### config.mk
export PLATFORM = ihp-sg13g2
export DESIGN_NAME = fifo_pack_flush
export DESIGN_NICKNAME = d
export VERILOG_FILES = /design/src/rtl/fifo_pack_flush.sv
export SDC_FILE = /design/constraint.sdc
export NUM_CORES = 1
export LEC_CHECK = 0
export ABC_AREA = 1
export BUFFER_PORTS_ARGS = -buffer_cell sg13g2_buf_4
export CAP_MARGIN = 25
export CORE_ASPECT_RATIO = 1.1
export CORE_UTILIZATION = 40
export CTS_CLUSTER_DIAMETER = 80
export DETAILED_ROUTE_END_ITERATION = 16
export SYNTH_ARGS = -nofsm -noshare
export SYNTH_HDL_FRONTEND = slang
export SYNTH_SLANG_ARGS = --single-unit
### constraint.sdc
create_clock -name clk -period 3.94 [get_ports clk]
set_input_delay 0.591 -clock clk [delete_from_list [all_inputs] [get_ports clk]]
set_output_delay 0.591 -clock clk [all_outputs]
set_load 0.05 [all_outputs]
### src/rtl/fifo_pack_flush.sv
// fifo_pack_flush: narrow-to-wide packing FIFO with a flush handshake.
// IN_W-bit write beats are packed lane by lane into PACK-lane words and queued
// (DEPTH_WORDS deep). A flush seals any partial word by filling its unused
// lanes with PAD_VAL, drains the queue, then pulses flush_done_o for one cycle.
// Optional feature macro FIFO_PACK_OCC_EN adds occupancy ports words_o and
// lanes_o.
module fifo_pack_flush #(
    parameter int unsigned     IN_W        = 4,
    parameter int unsigned     PACK        = 8,
    parameter int unsigned     DEPTH_WORDS = 4,
    parameter logic [IN_W-1:0] PAD_VAL     = 4'hC
) (
    input  logic                           clk,
    input  logic                           reset,
    input  logic                           wr_valid_i,
    output logic                           wr_ready_o,
    input  logic [IN_W-1:0]                wr_data_i,
    output logic                           rd_valid_o,
    input  logic                           rd_ready_i,
    output logic [IN_W*PACK-1:0]           rd_data_o,
    output logic [$clog2(PACK+1)-1:0]      rd_fill_o,
    input  logic                           flush_req_i,
    output logic                           flush_done_o,
    output logic                           full_o,
    output logic                           empty_o
`ifdef FIFO_PACK_OCC_EN
    ,
    output logic [$clog2(DEPTH_WORDS+1)-1:0] words_o,
    output logic [$clog2(PACK)-1:0]          lanes_o
`endif
);

    localparam int unsigned LaneW = $clog2(PACK);
    localparam int unsigned AddrW = $clog2(DEPTH_WORDS);
    localparam int unsigned PtrW  = AddrW + 1;
    localparam int unsigned FillW = $clog2(PACK + 1);
    localparam int unsigned WordW = IN_W * PACK;

    typedef enum logic [1:0] {StIdle, StSeal, StDrain, StDone} state_e;

    state_e state_q, state_d;

    logic [LaneW-1:0] lane_q, lane_d;
    logic [PtrW-1:0]  wr_ptr_q, wr_ptr_d;
    logic [PtrW-1:0]  rd_ptr_q, rd_ptr_d;

    logic [IN_W-1:0]  lanes_q  [PACK];
    logic [WordW-1:0] mem_data [DEPTH_WORDS];
    logic [FillW-1:0] mem_fill [DEPTH_WORDS];

    logic [PtrW-1:0]  count;
    logic             is_full;
    logic             is_empty;
    logic             lane_last;
    logic             seal_en;
    logic             wr_fire;
    logic             pop;
    logic             commit;
    logic [WordW-1:0] commit_word;
    logic [FillW-1:0] commit_fill;

    // Queue status derived from the wrap-extended pointer difference.
    always_comb begin
        count     = wr_ptr_q - rd_ptr_q;
        is_full   = (count == PtrW'(DEPTH_WORDS));
        is_empty  = (count == '0);
        lane_last = (lane_q == LaneW'(PACK - 1));
    end

    // FSM state register.
    always_ff @(posedge clk) begin
        if (reset) begin
            state_q <= StIdle;
        end else begin
            state_q <= state_d;
        end
    end

    // FSM next state; SEAL waits while a partial word has no free slot.
    always_comb begin
        state_d = state_q;
        unique case (state_q)
            StIdle:  if (flush_req_i) state_d = StSeal;
            StSeal:  if ((lane_q == '0) || !is_full) state_d = StDrain;
            StDrain: if (is_empty) state_d = StDone;
            StDone:  state_d = StIdle;
            default: state_d = StIdle;
        endcase
    end

    // FSM outputs: write acceptance, seal commit enable and done pulse.
    always_comb begin
        wr_ready_o   = 1'b0;
        flush_done_o = 1'b0;
        seal_en      = 1'b0;
        unique case (state_q)
            StIdle:  wr_ready_o = !lane_last || !is_full;
            StSeal:  seal_en = (lane_q != '0) && !is_full;
            StDone:  flush_done_o = 1'b1;
            default: ;
        endcase
    end

    // Commit word: held lanes below the lane index, then either the live beat
    // (completing word) or PAD_VAL (sealed partial word).
    always_comb begin
        wr_fire     = wr_valid_i && wr_ready_o;
        pop         = !is_empty && rd_ready_i;
        commit      = (wr_fire && lane_last) || seal_en;
        commit_fill = seal_en ? FillW'(lane_q) : FillW'(PACK);
        commit_word = '0;
        for (int k = 0; k < PACK; k++) begin
            if (LaneW'(k) < lane_q) begin
                commit_word[k*IN_W +: IN_W] = lanes_q[k];
            end else if (seal_en) begin
                commit_word[k*IN_W +: IN_W] = PAD_VAL;
            end else begin
                commit_word[k*IN_W +: IN_W] = wr_data_i;
            end
        end
    end

    // Next lane index and pointers; pop and commit in one cycle both apply.
    always_comb begin
        lane_d = lane_q;
        if (wr_fire) begin
            lane_d = lane_last ? '0 : lane_q + LaneW'(1);
        end else if (seal_en) begin
            lane_d = '0;
        end
        wr_ptr_d = commit ? wr_ptr_q + PtrW'(1) : wr_ptr_q;
        rd_ptr_d = pop ? rd_ptr_q + PtrW'(1) : rd_ptr_q;
    end

    // Control registers: lane index and queue pointers.
    always_ff @(posedge clk) begin
        if (reset) begin
            lane_q   <= '0;
            wr_ptr_q <= '0;
            rd_ptr_q <= '0;
        end else begin
            lane_q   <= lane_d;
            wr_ptr_q <= wr_ptr_d;
            rd_ptr_q <= rd_ptr_d;
        end
    end

    // Lane and word storage; validity comes from the pointers, so no reset.
    always_ff @(posedge clk) begin
        if (wr_fire) begin
            lanes_q[lane_q] <= wr_data_i;
        end
        if (commit) begin
            mem_data[wr_ptr_q[AddrW-1:0]] <= commit_word;
            mem_fill[wr_ptr_q[AddrW-1:0]] <= commit_fill;
        end
    end

    // Read port and status outputs; head is forced to zero when empty.
    always_comb begin
        rd_valid_o = !is_empty;
        rd_data_o  = is_empty ? '0 : mem_data[rd_ptr_q[AddrW-1:0]];
        rd_fill_o  = is_empty ? '0 : mem_fill[rd_ptr_q[AddrW-1:0]];
        full_o     = is_full;
        empty_o    = is_empty && (lane_q == '0);
    end

`ifdef FIFO_PACK_OCC_EN
    localparam int unsigned CntW = $clog2(DEPTH_WORDS + 1);

    logic [CntW-1:0] words_q;

    // Registered committed-word count.
    always_ff @(posedge clk) begin
        if (reset) begin
            words_q <= '0;
        end else begin
            words_q <= words_q + CntW'(commit) - CntW'(pop);
        end
    end

    // Occupancy outputs.
    always_comb begin
        words_o = words_q;
        lanes_o = lane_q;
    end
`endif

endmodule

Word-level counts from Yosys, hierarchy flattened
Memory sizes are Yosys's and may differ from the RTL's. A register that Yosys moved wholly into a read port is not among the register bits.
Index checks and enable logic that the tools add are counted.
{"block": "totals", "reg_bits": 11, "mem_bits_rw": 176, "output_inout_bits": 41, "mem_count": 3}
{"memory": "mem_data", "words": 4, "word_bits": 32, "read_ports": 1, "rd_ports_with_merged_regs": 1, "wr": 1, "line": "48", "rtl": "logic [WordW-1:0] mem_data [DEPTH_WORDS];"}
{"memory": "lanes_q", "words": 8, "word_bits": 4, "read_ports": 7, "rd_ports_with_merged_regs": 0, "wr": 1, "line": "47", "rtl": "logic [IN_W-1:0] lanes_q [PACK];"}
{"memory": "mem_fill", "words": 4, "word_bits": 4, "read_ports": 1, "rd_ports_with_merged_regs": 1, "wr": 1, "line": "49", "rtl": "logic [FillW-1:0] mem_fill [DEPTH_WORDS];"}
{"block": "classes", "muxes": 29, "n_addsub": 4, "n_reduce_logical": 17, "n_eq_ne": 8, "order_cmp": 7}
{"op": "two-way mux 4 bit", "count": 10}
{"op": "two-way mux 32 bit", "count": 1}
{"op": "two-way mux 2 bit", "count": 7}
{"op": "adder 3 x 1 -> 3 bit, second input constant", "count": 3}
{"op": "< comparator 3 bit, first input constant", "count": 3}
{"op": "two-way mux 3 bit", "count": 3}
{"op": "one-hot mux 2 bit (4 select lines)", "count": 1}
{"op": "two-way mux 1 bit", "count": 7}
{"op": "equality test 3 bit, second input constant", "count": 2}
{"op": "logical NOT 3 bit", "count": 2}
{"op": "< comparator 1 x 3 -> 1 bit, first input constant", "count": 2}
{"op": "< comparator 2 x 3 -> 1 bit, first input constant", "count": 2}
{"op": "!= test 2 bit, second input constant", "count": 3}
{"op": "logical AND 1 bit", "count": 5}
{"op": "equality test 2 bit, second input constant", "count": 2}
{"op": "logical NOT 1 bit", "count": 3}
{"op": "logical OR 1 bit", "count": 3}
{"op": "AND reduction 3 bit", "count": 1}
{"op": "nonzero test 3 bit", "count": 1}
{"op": "subtractor 3 bit", "count": 1}
{"op": "equality test 2 x 1 -> 1 bit, second input constant", "count": 1}
{"op": "logical NOT 2 bit", "count": 1}
{"op": "nonzero test 2 bit", "count": 1}

Depth between registers and ports, before layout
{"block": "logic_depth", "word_depth": 10, "mapped_depth": 13, "mapped_depth_nobuf": 10}

Worst setup path before layout
OpenSTA, ideal clock, no wires.
{"block": "synth_path", "path_kind": "register to output", "from": "register wr_ptr_q[0]", "to": "output port rd_data_o[0]", "path_slack_ps": 2076, "path_buffers": 3, "arrival_time_ps": 1273, "t_required_ps": 3349, "stages_incl_launch_ff": 10, "cell_sequence": "dfrbpq_1 buf_8 nor2_1 nor2_2 nand4_1 buf_1 inv_1 buf_1 a21o_1 inv_1"}
{"block": "synth_between", "elab_chain_len": 3}
{"item": "from (decl)", "line": "44", "rtl": "logic [PtrW-1:0] wr_ptr_q, wr_ptr_d;"}
{"item": "from (signal assigned)", "line": "143", "rtl": "wr_ptr_q <= wr_ptr_d;"}
{"item": "subtractor 3 bit", "line": "64", "rtl": "count = wr_ptr_q - rd_ptr_q;"}
{"item": "logical NOT 3 bit", "line": "66", "rtl": "is_empty = (count == '0);"}
{"item": "two-way mux 32 bit", "line": "162", "rtl": "rd_data_o = is_empty ? '0 : mem_data[rd_ptr_q[AddrW-1:0]];"}
{"item": "to (decl)", "line": "20", "rtl": "output logic [IN_W*PACK-1:0] rd_data_o,"}
No other way between the ends.

Worst setup path after layout
{"block": "layout_path", "from": "register wr_ptr_q[0]", "to": "output port rd_data_o[13]"}
Same word-level chain as after synthesis.

==> results.ini <==
[clocking]
cts_resized=0
cts_setup_buffers=0
clk_pin_slew_ps=30
cts_buffers=49
cts_root_buf=buf_8
clk_path_buf_depth=3
clkLatencyLatePin_ps=390
cts.sinks=185
postCtsHoldBufs=0
h-tree-depth=5
cts_tree=built

[synthesis]
ys_top_cells_by_area=dfrbpq_1 46%, nand2_2 13%, nand3_1 8.8%
syn_inst=1274
ys_ff_latch=185
yosys.area.top_type=dfrbpq_1
synth.distinct_cells=28
yosysSeqAreaShare_pct=45.5
syn_area_per_cell_um2=15.6
ys.warnings.count=1
syn-cell-area_mm2=0.0199
synth_flop_cell=dfrbpq_1
synth_top_area_share_pct=45.5

[routing]
via_per_inst=5.44
wl_per_cell_um=23.7
drtAntennaViolNets=0
drt-pass1-iter-count=4
wl_mm=37.6
vias=8633
drt_iter0_drc=411
drcViolationCount=0

[grt]
grt_pass1_vias=9112
grt_pass1_wl_mm=59.3
grt_max_degree=17
track_usage_pct=7.59
antenna_found_initial=0
grt_overflow_total=0

[setup_path]
worstPathMaxFanout=8
worstPathRequired_ps=3350
end_kind=output port
start_kind=flop
crit_type=reg -> out
arrival_ps=2350

[outcome]
violations=max-fanout violations
outcome=finished, violations left

[pwr]
seqPwrFrac_pct=54.5
p_int_mw=4.39
p_switching_mw=1.10
total_leakage_power_nw=1760
comb_power_share_pct=12.3
p_total_mw=5.49
swShare_pct=20.0
power_density_mw_per_mm2=244
ir_drop_mv=12.2
clkPwrFrac_pct=33.2

[timing]
drv_fanout=1
fmax_mhz=340
setup-tns-final_ps=0
post-route-period-util_pct=74.7
slew_viol_final=0
rsz0062_at_grt=no
relSlewSlack_pct=86.2
finalSetupViolations=0
tightestPinTransition_ps=346
report.final.hold_viol_count=0
fin_crit_ps=2950
skew_ps=20.1

[cells_and_area]
fillCellCount=2990
area_delta_synth_final_pct=12.9
drive_gt1_share_pct=21.9
mostFrequentLayoutCell=nand2_2
diodes=0
instances_no_fill=1587
final_cell_mix=235 x nand2_2, 194 x nand3_1, 185 x dfrbpq_1, 185 x tiehi, 173 x nand2_1
fin_nets=1591

[placement]
gp_congestion=0.472
place_inst=1531
portBuffers=49
dp_hpwl_mm=28.5

[hold_path]
hold_path_class=reg -> reg

[die]
fp-row-count=61
design.die.area_mm2=0.0666
die_y_um=269
die_w_um=248
coreArea_mm2=0.0489
taps=0
start_util_pct=40.7
pin_count=50

[run]
drv_cap=0

==> logic make-up (layout without fill, tap and decap cells) <==
logic type	after synthesis	after routing	synth area share [%]
simple gates	755	755	35.0
other cells	1	185	0.0365
xor+xnor	3	3	0.219
buf+inv	196	325	12.3
flops	185	185	45.5
compound gates	134	134	6.91
==> cells in the mapped netlist (4+ instances only) <==
library cell,count
nor2b_1,5
a21o_1,35
buf_4,4
inv_1,96
nand4_1,27
buf_16,24
nand2b_1,72
buf_8,15
nor3_1,5
nand2_2,235
dfrbpq_1,185
a21oi_2,6
nor2_1,37
a21oi_1,51
buf_1,50
nand3_1,194
o21ai_1,42
buf_2,4
nand2_1,173
==> power groups by stage <==
stage / logic (mW) / registers, mW / clock network [mW]
2_1_floorplan: 0.551 / 2.98 / 0
3_3_place_gp: 0.663 / 3.00 / 0
3_5_place_dp: 0.672 / 3.01 / 0
4_1_cts: 0.678 / 2.99 / 1.84
5_1_grt: 0.754 / 3.00 / 1.93
6_report: 0.675 / 2.99 / 1.82
==> stage by stage <==
stage          hold WS [ps]  area (um^2)  utilization [%]  worst slack [ps]
2_1_floorplan           265        21200                -              2080
3_3_place_gp            274        20900             42.8              1510
3_5_place_dp            278        20900             42.8              1330
4_1_cts                 286        22500             45.9               898
5_1_grt                 296        22500             45.9               669
6_report                284        22500             45.9               995
==> worst max-delay path, stage by stage (launching register included) <==
cell and delay (ps):
dfrbpq_1 250, nor2_1 80, nor2_2 80, nand4_1 320, inv_1 350, buf_1 270
buf_2 190, buf_1 180, a21o_1 120, inv_1 30, buf_4 100
==> worst paths after layout <==
path                                      start              end  slack (ps)  depth (start not counted)
worst max-delay path                wr_ptr_q[0]    rd_data_o[13]         990                         10
worst min-delay path            mem_data[1][31]  mem_data[1][31]         280                          2
worst max register to register        lane_q[2]   mem_data[1][8]        1640                         11
worst min register to register  mem_data[1][31]  mem_data[1][31]         280                          2
==> per-layer routing <==
metal,part of all wire (%),routed length [um],vias up,GRT usage (%)
Metal3,45,17000,105,12.4
Metal4,1.7,643,2,0
Metal5,0.032,12,-,0
Metal1,-,-,4663,-
Metal2,53,20000,3863,18.5
==> sequential cells by signal, indices dropped and copies added, names as in the netlist, named ones only <==
signal / flops
lanes_q: 28
wr_ptr_q: 3
rd_ptr_q: 3
mem_fill: 16
lane_q: 3
state_q: 2
mem_data: 128
==> cell type report <==
class                   count  area (um^2)  area share, %
multi-input cells         892         8390           37.3
clock buffers              49         1500           6.69
repair buffers            170         1590           7.08
inverters                  99          548           2.44
clock inverters             7         38.1          0.170
flip-flops and latches    185         9060           40.3
tie cells                 185         1340           5.97
Power figures use the tool's default switching activity.
